`src/rtl/player_collision_resolver.sv`:
```
// Per-frame player/obstacle overlap resolver: counts overlap pixels per player edge and
// publishes blocked-edge flags, an obstacle hit mask and a new-collision pulse each frame.
module player_collision_resolver #(
    parameter int unsigned NUM_OBST = 3,
    parameter int unsigned CNT_W    = 8,
    parameter int unsigned MIN_HITS = 4
) (
    input  logic                clk,
    input  logic                reset,
    input  logic                startOfFrame,
    input  logic                playerDR,
    input  logic [3:0]          hitEdgeCode,
    input  logic [NUM_OBST-1:0] obstDR,
    output logic                blockedTop,
    output logic                blockedBottom,
    output logic                blockedLeft,
    output logic                blockedRight,
    output logic [NUM_OBST-1:0] hitObstMask,
    output logic                collisionPulse
);

    typedef enum logic [1:0] {
        StWaitFrame,
        StAccum,
        StPublish
    } state_e;

    localparam logic [CNT_W-1:0] CntMax  = {CNT_W{1'b1}};
    localparam logic [CNT_W-1:0] MinHits = CNT_W'(MIN_HITS);
    localparam logic [CNT_W-1:0] CntOne  = CNT_W'(1);

    // Edge vectors are indexed by edge code: 0=bottom, 1=left, 2=right, 3=top.
    state_e                   state_q, state_d;
    logic [3:0][CNT_W-1:0]    cnt_q, cnt_d;
    logic [NUM_OBST-1:0]      acc_mask_q, acc_mask_d;
    logic [3:0]               cand_q, cand_d;
    logic [NUM_OBST-1:0]      cand_mask_q, cand_mask_d;
    logic [3:0]               blocked_q, blocked_d;
    logic [NUM_OBST-1:0]      hit_mask_q, hit_mask_d;
    logic                     pulse_q, pulse_d;

    logic                     hit;
    logic [3:0]               edge_sel;
    logic [3:0][CNT_W-1:0]    cnt_inc;
    logic [3:0][CNT_W-1:0]    cnt_fresh;
    logic [3:0]               meets;
    logic [NUM_OBST-1:0]      mask_in;

    assign hit     = playerDR & (|obstDR);
    assign mask_in = playerDR ? obstDR : '0;

    always_comb begin
        edge_sel = '0;
        if (hitEdgeCode < 4'd4) begin
            edge_sel[hitEdgeCode[1:0]] = 1'b1;
        end
    end

    // Continuing count, fresh-frame count (boundary pixel belongs to the new frame), threshold.
    always_comb begin
        cnt_inc   = cnt_q;
        cnt_fresh = '0;
        meets     = '0;
        for (int e = 0; e < 4; e++) begin
            if (hit && edge_sel[e] && (cnt_q[e] != CntMax)) begin
                cnt_inc[e] = cnt_q[e] + CntOne;
            end
            if (hit && edge_sel[e]) begin
                cnt_fresh[e] = CntOne;
            end
            meets[e] = (cnt_q[e] >= MinHits);
        end
    end

    always_comb begin
        state_d     = state_q;
        cnt_d       = cnt_q;
        acc_mask_d  = acc_mask_q;
        cand_d      = cand_q;
        cand_mask_d = cand_mask_q;
        blocked_d   = blocked_q;
        hit_mask_d  = hit_mask_q;
        pulse_d     = 1'b0;

        case (state_q)
            StWaitFrame: begin
                if (startOfFrame) begin
                    cnt_d      = cnt_fresh;
                    acc_mask_d = mask_in;
                    state_d    = StAccum;
                end
            end
            StAccum: begin
                if (startOfFrame) begin
                    cand_d      = meets;
                    cand_mask_d = acc_mask_q;
                    cnt_d       = cnt_fresh;
                    acc_mask_d  = mask_in;
                    state_d     = StPublish;
                end else begin
                    cnt_d      = cnt_inc;
                    acc_mask_d = acc_mask_q | mask_in;
                end
            end
            StPublish: begin
                // A frame start here would be a 1-pixel frame; it is dropped and counting goes on.
                blocked_d  = cand_q;
                hit_mask_d = cand_mask_q;
                pulse_d    = |(cand_q & ~blocked_q);
                cnt_d      = cnt_inc;
                acc_mask_d = acc_mask_q | mask_in;
                state_d    = StAccum;
            end
            default: begin
                state_d = StWaitFrame;
            end
        endcase
    end

    always_ff @(posedge clk) begin
        if (reset) begin
            state_q     <= StWaitFrame;
            cnt_q       <= '0;
            acc_mask_q  <= '0;
            cand_q      <= '0;
            cand_mask_q <= '0;
            blocked_q   <= '0;
            hit_mask_q  <= '0;
            pulse_q     <= 1'b0;
        end else begin
            state_q     <= state_d;
            cnt_q       <= cnt_d;
            acc_mask_q  <= acc_mask_d;
            cand_q      <= cand_d;
            cand_mask_q <= cand_mask_d;
            blocked_q   <= blocked_d;
            hit_mask_q  <= hit_mask_d;
            pulse_q     <= pulse_d;
        end
    end

    assign blockedBottom  = blocked_q[0];
    assign blockedLeft    = blocked_q[1];
    assign blockedRight   = blocked_q[2];
    assign blockedTop     = blocked_q[3];
    assign hitObstMask    = hit_mask_q;
    assign collisionPulse = pulse_q;

endmodule
```
`config.mk`:
```
export PLATFORM = ihp-sg13g2
export DESIGN_NAME = player_collision_resolver
export DESIGN_NICKNAME = d
export VERILOG_FILES = /design/src/rtl/player_collision_resolver.sv
export SDC_FILE = /design/constraint.sdc
export NUM_CORES = 1
export LEC_CHECK = 0
export CAP_MARGIN = 20
export CORE_MARGIN = 20
export CORE_UTILIZATION = 43
export DETAILED_ROUTE_END_ITERATION = 10
export DONT_BUFFER_PORTS = 1
export PLACE_DENSITY_LB_ADDON = 0.08
export SLEW_MARGIN = 0
export SYNTH_ARGS = -nofsm -noshare
export SYNTH_HDL_FRONTEND = slang
export SYNTH_SLANG_ARGS = --single-unit
export TNS_END_PERCENT = 10
```
`constraint.sdc`:
```
create_clock -name clk -period 1.6 [get_ports clk]
set_input_delay 0.08 -clock clk [delete_from_list [all_inputs] [get_ports clk]]
set_output_delay 0.08 -clock clk [all_outputs]
set_load 0.02 [all_outputs]
```
* Word-level counts from Yosys, hierarchy flattened
Index checks and enable logic that the tools add are counted.
Storage, ports and cells: bits in registers 52, input port bits 11, output and inout port bits 8, logic and storage cells 73
Cells by class: $add $sub $neg 4, order comparisons 7, eq/ne operators 8, muxes and demuxes 21, bitwise gates (word level) 5, reductions and logical operators 17
Operators with widths (count):
- $pmux 32 s3 | 1
- $mux 32 | 2
- $add 8x1->8 const B | 4
- $ge 8x3->1 const B | 4
- $mux 8 | 4
- $ne 8x8->1 const B | 4
- $logic_and 1x1->1 | 9
- $mux 3 | 3
- $pmux 3 s3 | 1
- $pmux 2 s3 | 1
- $reduce_and 2->1 | 3
- $mux 1 | 5
- $and 4x4->4 | 1
- $lt 4x3->1 const B | 1
- $mux 2 | 2
- $mux 4 | 1
- $ne 2x2->1 const B | 2
- $not 4->4 | 1
- $reduce_or 4->1 | 1
- $lt 2x3->1 const B | 1
- $or 3x3->3 | 1
- $reduce_bool 3->1 | 1
- $reduce_or 3->1 | 1
- $demux 1 s2 | 1
- other kinds (7) | 7

* Logic depth before layout (Yosys ltp)
Gate-level depths: netlist of run 1.
depth in word-level cells 10, depth in mapped cells 8, gate-level depth less buffers 5

* Worst setup path after synthesis of run 1
No wires, ideal clock.
kind reg-to-reg, start reg state_q[1], end reg cnt_q[14] (netlist bit), setup time 126 ps, data arrival time 984 ps, data required time 1474 ps, slack 490 ps, cell stages (with the launch flop) 8, buffers on the path 2, clock period less this slack 1110 ps, cells stage by stage dfrbpq_1 buf_16 or3_2 and2_2 buf_8 nand4_1 or3_1 a21oi_1
On the way: longest elaborated chain between the ends 3, elaborated cells between the ends (all ways) 7, those cells by class eq/ne: 3; mux: 1; reduce/logical: 3
Ends and longest elaborated chain:
- from (decl) | line 33 | state_e state_q, state_d;
- from (signal assigned) | line 122 | state_q <= StWaitFrame;
- from (signal assigned) | line 131 | state_q <= state_d;
- $eq 2x1->1 (tied with other cells) | line 85 | case (state_q)
- $reduce_bool 3->1 (no source line) / $ne 2x2->1 (equally long branches)
- $reduce_and 2->1 (no source line)
- to (signal assigned) | line 132 | cnt_q <= cnt_d;
- to (decl) | line 34 | logic [3:0][CNT_W-1:0] cnt_q, cnt_d;
Parallel ways exist; a longest one is shown, timed or not. A chain may end at the register's enable or synchronous reset.

* Final worst setup path of run 1
start reg state_q[1], end reg cnt_q[25] (netlist bit)
Same word-level chain as after synthesis.

==> flow_metrics.env, run 1 <==
export IMPL_fin_ws_ps=249.6
export IMPL_worstSetupPathType="flop to flop"
export IMPL_hold_path_class="primary input to flop"
export IMPL_multi_input_area_sq_mm=0.002259
export IMPL_path_cells="or3_2 -> nand2_1 -> buf_1 -> nor4_1 -> xnor2_1 -> nor2_1"
export IMPL_status="completed"
export IMPL_metal4_usage_pct=0
export IMPL_dieHeight_um=148.6
export IMPL_coreArea_sq_mm=0.01143
export IMPL_pre_cts_ws_ps=283.1
export IMPL_syn_instance_count=309
export IMPL_start_kind="flop"
export IMPL_pwr_share_clk_pct=20.7
export IMPL_setup_viol=0
export IMPL_numClockSinks=52
export IMPL_grt_pass1_vias=2244
export IMPL_critPathTopFamily="simple AND/OR/NAND/NOR gates"
export IMPL_rows=28
export IMPL_antenna_found_initial=0
export IMPL_place_gp_congestion=0.4575
export IMPL_avgSynthCellArea_sq_um=16.41
export IMPL_timing_slew_headroom_pct=86.76
export IMPL_fin_crit_sh_pct=84.40
export IMPL_drtAntennaViolNets=0
export IMPL_vias_per_cell=5.929
export IMPL_drv_fanout=0
export IMPL_final_max_slew_violation_count=0
export IMPL_p_sw_mw=0.3730
export IMPL_ir_worst_vdd_uv=6644
export IMPL_cts_resized=0
export IMPL_cp_arrival_ps=1460
export IMPL_drtIter0Drc=112
export IMPL_placed_cell_area_sq_mm=0.005338
export IMPL_clk_latency_ps=230
export IMPL_cp_max_fo=8
export IMPL_wire_per_inst_um=22.61
export IMPL_start_util_pct=44.37
export IMPL_die_x_um=148.6
export IMPL_tap_cells=0
export IMPL_grt_util_metal3_pct=8.183
export IMPL_area_growth_pct=10.30
export IMPL_cts_root_buf="buf_4"
export IMPL_ys_warn_count=1
export IMPL_io_pins=19
export IMPL_yosysSeqAreaShare_pct=50.23
export IMPL_htreeDepth=3
export IMPL_syn_area_sq_mm=0.005071
export IMPL_grt_max_degree=22
export IMPL_cts_buffer_depth=2
export IMPL_cp_num_buf_inv=1
export IMPL_grt_metal2_usage_pct=14.47
export IMPL_fill_cells=691
export IMPL_power_internal_mw=2.030
export IMPL_ys_ff_latch=52
export IMPL_grt_pass1_wl_um=13690
export IMPL_drc=0
export IMPL_grtUsageTotal_pct=5.467
export IMPL_dp_final_hpwl_um=6363
export IMPL_p_leak_nw=375.9
export IMPL_clkSlewWorstSetupHoldPaths_ps=50
export IMPL_fp_dieArea_sq_mm=0.02208
export IMPL_switching_share_pct=15.52
export IMPL_overflow=0
export IMPL_end_kind="flop"
export IMPL_fmax_ghz=0.7405
export IMPL_cp_data_required_time_ps=1710
export IMPL_rsz0062_at_grt="no"
export IMPL_final_cell_mix="dfrbpq_1 (52), tiehi (52), nand2_1 (37)"
export IMPL_portBuffers=0
export IMPL_firstDrtPassIters=4
export IMPL_setup_tns_ps=0
export IMPL_skew_ps=7.595
export IMPL_power_density_mw_per_mm2=429.7
export IMPL_drv_cap=0
export IMPL_p_seq_share_pct=74.2
export IMPL_cp_slowest_stage_delay_ps=290
export IMPL_tightest_slew_ps=331.9
export IMPL_vias=2253
export IMPL_cts_tree="done"
export IMPL_antenna_cells=0
export IMPL_crit_slowest_cell="nor4_1"
export IMPL_busiest_layer="Metal2"
export IMPL_drive_above_1_share_pct=4.474
export IMPL_hold_viol=0
export IMPL_postCtsSetupBuffers=0
export IMPL_power_frac_comb_pct=5.1
export IMPL_cts_buffers=9
export IMPL_ys_types=34
export IMPL_nets=389
export IMPL_period_needed_ps=1350
export IMPL_wirelength_um=8593
export IMPL_seqCellArea_sq_mm=0.002547
export IMPL_fin_area_sq_mm=0.005594
==> cell families (layout without fill, tap and decap cells) <==
family	count (synthesis)	in the layout	synth area share, %
and+or+nand+nor	168	168	31.81
buffers and inverters	25	45	5.081
AOI/OAI and AO/OA	51	51	9.301
other	1	52	0.1431
DFF	52	52	50.23
xor gates and xnor gates	12	12	3.435
==> worst paths after layout <==
| check | slack, ps | cells after the start | to | start |
|---|---|---|---|---|
| hold reg to reg | 300 | 2 | acc_mask_q[0] | acc_mask_q[0] |
| setup / recovery | 250 | 6 | cnt_q[25] | state_q[1] |
| hold / removal | 10 | 3 | cnt_q[0] | hitEdgeCode[1] |
| setup reg to reg | 250 | 6 | cnt_q[25] | state_q[1] |
==> worst min-delay path, cell delays in order <==
cell and delay (ps):
nor2_1 30, nand3_1 40, o21ai_1 50
==> layer usage <==
| layer | vias to the layer above | routed length [um] |
|---|---|---|
| Metal1 | 1222 | - |
| Metal2 | 996 | 4743 |
| Metal3 | 35 | 3657 |
| Metal4 | 0 | 192 |
| Metal5 | - | 0 |
==> flip-flops by register name (all words and copies together), names as in the netlist <==
| signal | flops |
|---|---|
| blocked_q | 4 |
| acc_mask_q | 3 |
| collisionPulse | 1 |
| cand_mask_q | 3 |
| cand_q | 4 |
| hitObstMask | 3 |
| state_q | 2 |
| cnt_q | 32 |
==> Yosys cell counts (all sizes together) <==
cell type  count  area share [%]
a21oi         30             5.4
a221oi         1            0.29
a22oi          2            0.43
and2           6             1.1
and3           4             1.0
and4           5             1.4
buf           14             3.9
dfrbpq        52              50
inv           11             1.2
nand2         37             5.3
nand2b         6             1.1
nand3         17             3.0
nand3b         1            0.25
nand4         15             3.2
nor2          25             3.6
nor2b          9             1.7
nor3          11             2.0
nor4          16             4.1
o21ai         18             3.2
or2            3            0.54
or3            9             2.3
or4            4             1.1
tiehi          1            0.14
xnor2         11             3.1
xor2           1            0.29
==> power by group through the flow <==
| stage | clock, mW | sequential, mW | combinational [mW] |
|---|---|---|---|
| global placement | 0 | 1.81 | 0.104 |
| finish | 0.498 | 1.78 | 0.122 |
| floorplan | 0 | 1.81 | 0.102 |
| CTS | 0.521 | 1.78 | 0.118 |
| detailed placement | 0 | 1.81 | 0.105 |
| global route | 0.564 | 1.78 | 0.136 |
==> per-stage QoR <==
stage | power [mW] | cells | hold slack (ps) | utilization (%)
6_report | 2.404 | 380 | 12.49 | 48.94
5_1_grt | 2.481 | 380 | 2.179 | 48.94
4_1_cts | 2.421 | 377 | 4.447 | 48.75
2_1_floorplan | 1.909 | 360 | 161.0 | -
3_5_place_dp | 1.915 | 359 | 153.4 | 46.70
3_3_place_gp | 1.913 | 359 | 151.6 | 46.70
==> final cells by class <==
| type | count | share of cell area, % |
|---|---|---|
| flip-flops and latches | 52 | 45.54 |
| tie cells | 52 | 6.747 |
| inverters | 11 | 1.070 |
| clock inverters | 4 | 0.3892 |
| clock buffers | 9 | 2.335 |
| multi-input cells | 231 | 40.38 |
| repair buffers | 21 | 3.536 |
==> what timing repair did <==
action,in CTS,in global routing
hold buffers,5,0
hold endpoints to repair,21,0
setup endpoints to repair,0,0
Power figures use the tool's default switching activity.
==> inputs of run 2 (changes only) <==
- clock period: 1.6 -> 1.3 ns (I/O delays scaled with it)
==> run 2 against run 1 <==
  * Wire length rose by 1.8%
  * Critical path type unchanged
  * First-iteration DRC count decreased by 2.7%
  * Sequential share of layout area decreased by 1.7 points
  * Via count grew 3.7%
  * Sequential cell count unchanged
  * Largest power group unchanged
  * Cell area rose by 4.1%
  * Register-to-register slack worse by 140 ps
  * Non-clock buffer count rose by 18
==> flow_metrics.env, run 2 (same netlist as run 1, synthesis figures left out) <==
export IMPL_status="completed"
export IMPL_ir_worst_vdd_uv=8369
export IMPL_seqCellArea_sq_mm=0.002549
export IMPL_cts_buffer_depth=2
export IMPL_setup_tns_ps=0
export IMPL_largestRegisters="cnt_q: 32 flops, blocked_q: 4 flops, cand_q: 4 flops"
export IMPL_htreeDepth=3
export IMPL_fmax_ghz=0.8385
export IMPL_wirelength_um=8751
export IMPL_crit_slowest_cell="dlygate4sd3_1"
export IMPL_place_gp_congestion=0.4589
export IMPL_cp_arrival_ps=1300
export IMPL_grt_pass1_wl_um=14000
export IMPL_power_density_mw_per_mm2=512.8
export IMPL_io_pins=19
export IMPL_instances_no_fill=398
export IMPL_rsz0062_at_grt="no"
export IMPL_antenna_found_initial=0
export IMPL_r2r_end="acc_mask_q[1]"
export IMPL_multi_input_area_sq_mm=0.002263
export IMPL_final_max_slew_violation_count=0
export IMPL_die_x_um=148.6
export IMPL_wire_per_inst_um=21.99
export IMPL_vias_per_cell=5.872
export IMPL_cts_root_buf="buf_4"
export IMPL_start_kind="flop"
export IMPL_drtIter0Drc=109
export IMPL_placed_cells=370
export IMPL_critPathTopFamily="simple AND/OR/NAND/NOR gates"
export IMPL_vias=2337
export IMPL_cp_data_required_time_ps=1410
export IMPL_numClockSinks=52
export IMPL_dieHeight_um=148.6
export IMPL_dp_final_hpwl_um=6298
export IMPL_setup_viol=0
export IMPL_grt_max_degree=22
export IMPL_largest_reg_flops=32
export IMPL_skew_ps=4.679
export IMPL_clk_latency_ps=230
export IMPL_final_common_cell="tiehi"
export IMPL_area_growth_pct=14.78
export IMPL_drive_above_1_share_pct=6.281
export IMPL_grt_pass1_vias=2336
export IMPL_tap_cells=0
export IMPL_cp_max_fo=8
export IMPL_rr_worst_depth=5
export IMPL_period_needed_ps=1193
export IMPL_path_cells="or3_2 -> and2_2 -> nand3_1 -> dlygate4sd3_1 -> a21oi_1"
export IMPL_grt_metal2_usage_pct=15.02
export IMPL_r2r_start="state_q[1]"
export IMPL_tightest_slew_ps=337.8
export IMPL_drtAntennaViolNets=0
export IMPL_metal2Wirelength_um=4908
export IMPL_drc=0
export IMPL_drv_cap=0
export IMPL_worstSetupPathType="flop to flop"
export IMPL_clkSlewWorstSetupHoldPaths_ps=50
export IMPL_r2r_slack_ps=110
export IMPL_cp_slowest_stage_delay_ps=390
export IMPL_cts_tree="done"
export IMPL_crit_path_start="state_q[1]"
export IMPL_overflow=0
export IMPL_final_cell_mix="tiehi (52), dfrbpq_1 (51), nand2_1 (36)"
export IMPL_firstDrtPassIters=4
export IMPL_antenna_cells=0
export IMPL_hold_viol=0
export IMPL_cts_buffers=9
export IMPL_nets=407
export IMPL_grtUsageTotal_pct=5.641
export IMPL_critPathCapture="acc_mask_q[1]"
export IMPL_fp_dieArea_sq_mm=0.02208
export IMPL_fin_crit_sh_pct=91.74
export IMPL_route_metal4_wl_um=143
export IMPL_metal4_usage_pct=0
export IMPL_cp_num_buf_inv=1
export IMPL_drv_fanout=0
export IMPL_path_depth=5
export IMPL_hold_path_class="primary input to flop"
export IMPL_portBuffers=0
export IMPL_rows=28
export IMPL_start_util_pct=44.37
export IMPL_coreArea_sq_mm=0.01143
export IMPL_fill_cells=677
export IMPL_regMostFlops="cnt_q"
export IMPL_final_util_pct=50.92
export IMPL_grt_util_metal3_pct=8.376
export IMPL_end_kind="flop"
export IMPL_p_leak_nw=366.7
export IMPL_metal3_length_um=3699
export IMPL_timing_slew_headroom_pct=86.53
export IMPL_busiest_layer="Metal2"
run 2: worst reg2reg max path, stage by stage, from the launching register on:
cell           delay, ps
dfrbpq_2             220
or3_2                130
and2_2               160
nand3_1              100
dlygate4sd3_1        390
a21oi_1               70
run 2: stage by stage:
step / cell area [sq um] / power, mW / hold slack (ps) / setup WS (ps)
finish: 5821 / 2.985 / 50.61 / 107.3
floorplan: 5441 / 2.349 / 146.0 / 190.1
detailed placement: 5441 / 2.369 / 138.1 / 31.22
global placement: 5441 / 2.368 / 137.3 / 86.47
global route: 5821 / 3.097 / 38.08 / 2.396
CTS: 5775 / 3.012 / 2.874 / 20.62
run 2: repair_timing:
item / CTS / global route
setup buffers: 0 / 0
hold buffers: 11 / 1
endpoints found under the hold margin: 22 / 1
gates resized for setup: 1 / 3
setup endpoints to repair: 1 / 10
cloned: 0 / 0
run 2: area by class of cell:
class	count	area share, %
tie	52	6.484
inverter	11	1.029
clock inverter	4	0.3741
multi-input combinational	231	38.87
sequential	52	43.80
timing repair buffer	39	7.201
clock buffer	9	2.244
run 2: layer usage:
layer | vias to the layer above | part of all wire (%)
Metal1 | 1263 | -
Metal4 | 0 | 1.6
Metal3 | 27 | 42
Metal2 | 1047 | 56
Metal5 | - | 0
run 2: worst min-delay path by stage:
stage	start	to	slack [ps]	cells past startpoint
2_1_floorplan	reset	cnt_q[0]	150	1
3_3_place_gp	reset	blocked_q[0]	140	1
3_5_place_dp	reset	blocked_q[0]	140	1
5_1_grt	hitEdgeCode[0]	cnt_q[8]	40	3
4_1_cts	hitEdgeCode[1]	cnt_q[8]	3	3
6_report	hitEdgeCode[0]	cnt_q[8]	50	3
run 2: power breakdown:
| part | switching (mW) | total (mW) | internal, mW |
|---|---|---|---|
| sequential | 0.0121 | 2.20 | 2.18 |
| combinational | 0.106 | 0.177 | 0.0709 |
| clock | 0.347 | 0.612 | 0.265 |
| total | 0.465 | 2.98 | 2.52 |
==> inputs of run 3 (changes only) <==
- RECOVER_POWER: unset -> 100
==> run 3 against run 2 <==
  * Clock-buffer cell count stayed put
  * Fmax is 0.13% lower
  * Critical path depth is 1 higher
  * Global-route usage stayed put
  * Critical endpoint is now cnt_q[31]
==> flow_metrics.env, run 3 (same netlist as run 1, synthesis figures left out) <==
export IMPL_p_leak_nw=366.5
export IMPL_regMostFlops="cnt_q"
export IMPL_p_sw_mw=0.4646
export IMPL_p_total_mw=2.983
export IMPL_power_density_mw_per_mm2=513.0
export IMPL_fp_dieArea_sq_mm=0.02208
export IMPL_area_growth_pct=14.67
export IMPL_drv_fanout=0
export IMPL_wirelength_um=8739
export IMPL_rows=28
export IMPL_crit_slowest_cell="dfrbpq_2"
export IMPL_power_internal_mw=2.518
export IMPL_clk_latency_ps=230
export IMPL_cp_max_fo=8
export IMPL_tap_cells=0
export IMPL_skew_ps=4.340
export IMPL_p_seq_share_pct=73.6
export IMPL_pwr_share_clk_pct=20.5
export IMPL_power_frac_comb_pct=5.9
export IMPL_route_metal4_wl_um=126
export IMPL_final_common_cell="tiehi"
export IMPL_place_gp_congestion=0.4589
export IMPL_largest_reg_flops=32
export IMPL_critPathTopFamily="simple AND/OR/NAND/NOR gates"
export IMPL_timing_slew_headroom_pct=86.53
export IMPL_drtAntennaViolNets=0
export IMPL_drive_above_1_share_pct=5.779
export IMPL_drv_cap=0
export IMPL_cts_buffers=9
export IMPL_die_x_um=148.6
export IMPL_largestRegisters="cnt_q: 32 flops, blocked_q: 4 flops, cand_q: 4 flops"
export IMPL_metal2Wirelength_um=4920
export IMPL_metal3_length_um=3692
export IMPL_antenna_found_initial=0
export IMPL_antenna_cells=0
export IMPL_ir_worst_vdd_uv=8369
export IMPL_vias_per_cell=5.864
export IMPL_cts_buffer_depth=2
export IMPL_start_util_pct=44.37
export IMPL_r2r_end="cnt_q[31]"
export IMPL_grt_max_degree=22
export IMPL_fin_crit_sh_pct=91.86
export IMPL_worstHoldEndpoint="cnt_q[8]"
export IMPL_setup_tns_ps=0
export IMPL_switching_share_pct=15.57
export IMPL_rsz0062_at_grt="no"
export IMPL_hold_path_class="primary input to flop"
export IMPL_drc=0
export IMPL_path_cells="or3_2 -> nand2_2 -> buf_1 -> nor4_2 -> nand4_1 -> a21oi_1"
export IMPL_overflow=0
export IMPL_end_kind="flop"
export IMPL_final_cell_mix="tiehi (52), dfrbpq_1 (51), nand2_1 (36)"
export IMPL_r2r_start="state_q[1]"
export IMPL_clkSlewWorstSetupHoldPaths_ps=50
export IMPL_start_kind="flop"
export IMPL_period_needed_ps=1194
export IMPL_drtIter0Drc=109
export IMPL_fmax_ghz=0.8374
export IMPL_numClockSinks=52
export IMPL_postCtsSetupBuffers=0
export IMPL_cp_arrival_ps=1300
export IMPL_cp_num_buf_inv=1
export IMPL_cts_root_buf="buf_4"
export IMPL_fill_cells=679
export IMPL_htreeDepth=3
export IMPL_vias=2334
export IMPL_dp_final_hpwl_um=6298
export IMPL_worstSetupPathType="flop to flop"
export IMPL_rr_worst_depth=6
export IMPL_final_util_pct=50.87
export IMPL_grtUsageTotal_pct=5.641
export IMPL_dieHeight_um=148.6
export IMPL_coreArea_sq_mm=0.01143
export IMPL_grt_pass1_vias=2336
export IMPL_hold_viol=0
export IMPL_cp_slowest_stage_delay_ps=220
export IMPL_tightest_slew_ps=337.8
export IMPL_r2r_slack_ps=110
export IMPL_status="completed"
export IMPL_min_from="hitEdgeCode[0]"
export IMPL_final_max_slew_violation_count=0
export IMPL_setup_viol=0
export IMPL_firstDrtPassIters=4
export IMPL_wire_per_inst_um=21.96
export IMPL_io_pins=19
export IMPL_hold_depth=3
export IMPL_portBuffers=0
export IMPL_cp_data_required_time_ps=1410
export IMPL_nets=407
export IMPL_cts_tree="done"
export IMPL_grt_pass1_wl_um=14000
run 3: cell count changes in the layout (fill, tap and decap cells not counted):
| cell | previous run | this run |
|---|---|---|
| buf_2 | 3 | 2 |
| nor2b_1 | 8 | 9 |
| nor2b_2 | 1 | 0 |
| buf_1 | 21 | 22 |
run 3: worst max-delay path by stage:
stage,end,cells past startpoint,slack (ps),startpoint
floorplan,cnt_q[14],7,190,state_q[1]
detailed placement,cnt_q[31],6,30,state_q[1]
global route,acc_mask_q[1],5,2,state_q[1]
CTS,cnt_q[31],6,20,state_q[1]
finish,cnt_q[31],6,110,state_q[1]
global placement,cnt_q[25],6,90,state_q[1]
run 3: routing by layer:
metal	part of all wire, %	GRT usage (%)
Metal4	1.4	0
Metal3	42	8.376
Metal5	0	0
Metal2	56	15.02
run 3: timing repair:
| action | in CTS | in global routing |
|---|---|---|
| setup endpoints to repair | 1 | 10 |
| endpoints found under the hold margin | 22 | 1 |
| resized for setup | 1 | 3 |
| hold buffers | 11 | 1 |
run 3: power by group through the flow:
stage / clock network, mW / logic [mW] / registers [mW]
3_3_place_gp: 0 / 0.141 / 2.23
2_1_floorplan: 0 / 0.126 / 2.22
5_1_grt: 0.705 / 0.199 / 2.19
6_report: 0.612 / 0.176 / 2.20
3_5_place_dp: 0 / 0.142 / 2.23
4_1_cts: 0.647 / 0.172 / 2.19
run 3: area by class of cell:
type                            count  area [sq um]  share of cell area [%]
Sequential cell                    52          2549                   43.84
Multi-Input combinational cell    231          2259                   38.85
Timing Repair Buffer               39         417.3                   7.176
Tie cell                           52         377.4                   6.490
Clock buffer                        9         130.6                   2.246
Inverter                           11         59.88                   1.030
Clock inverter                      4         21.77                  0.3744
run 3: tightest hold or removal path: cells and delay by family:
family	cells	cell delay, ps
AND/OR/NAND/NOR	2	120
AO/OA/AOI/OAI	1	60
run 3: per-stage QoR:
stage | hold slack [ps] | instances | setup slack (ps) | area [sq um]
3_3_place_gp | 137.3 | 370 | 86.47 | 5441
3_5_place_dp | 138.1 | 370 | 31.22 | 5441
2_1_floorplan | 146.0 | 360 | 190.1 | 5441
4_1_cts | 2.874 | 394 | 20.62 | 5775
6_report | 51.03 | 398 | 105.8 | 5815
5_1_grt | 38.08 | 398 | 2.396 | 5815
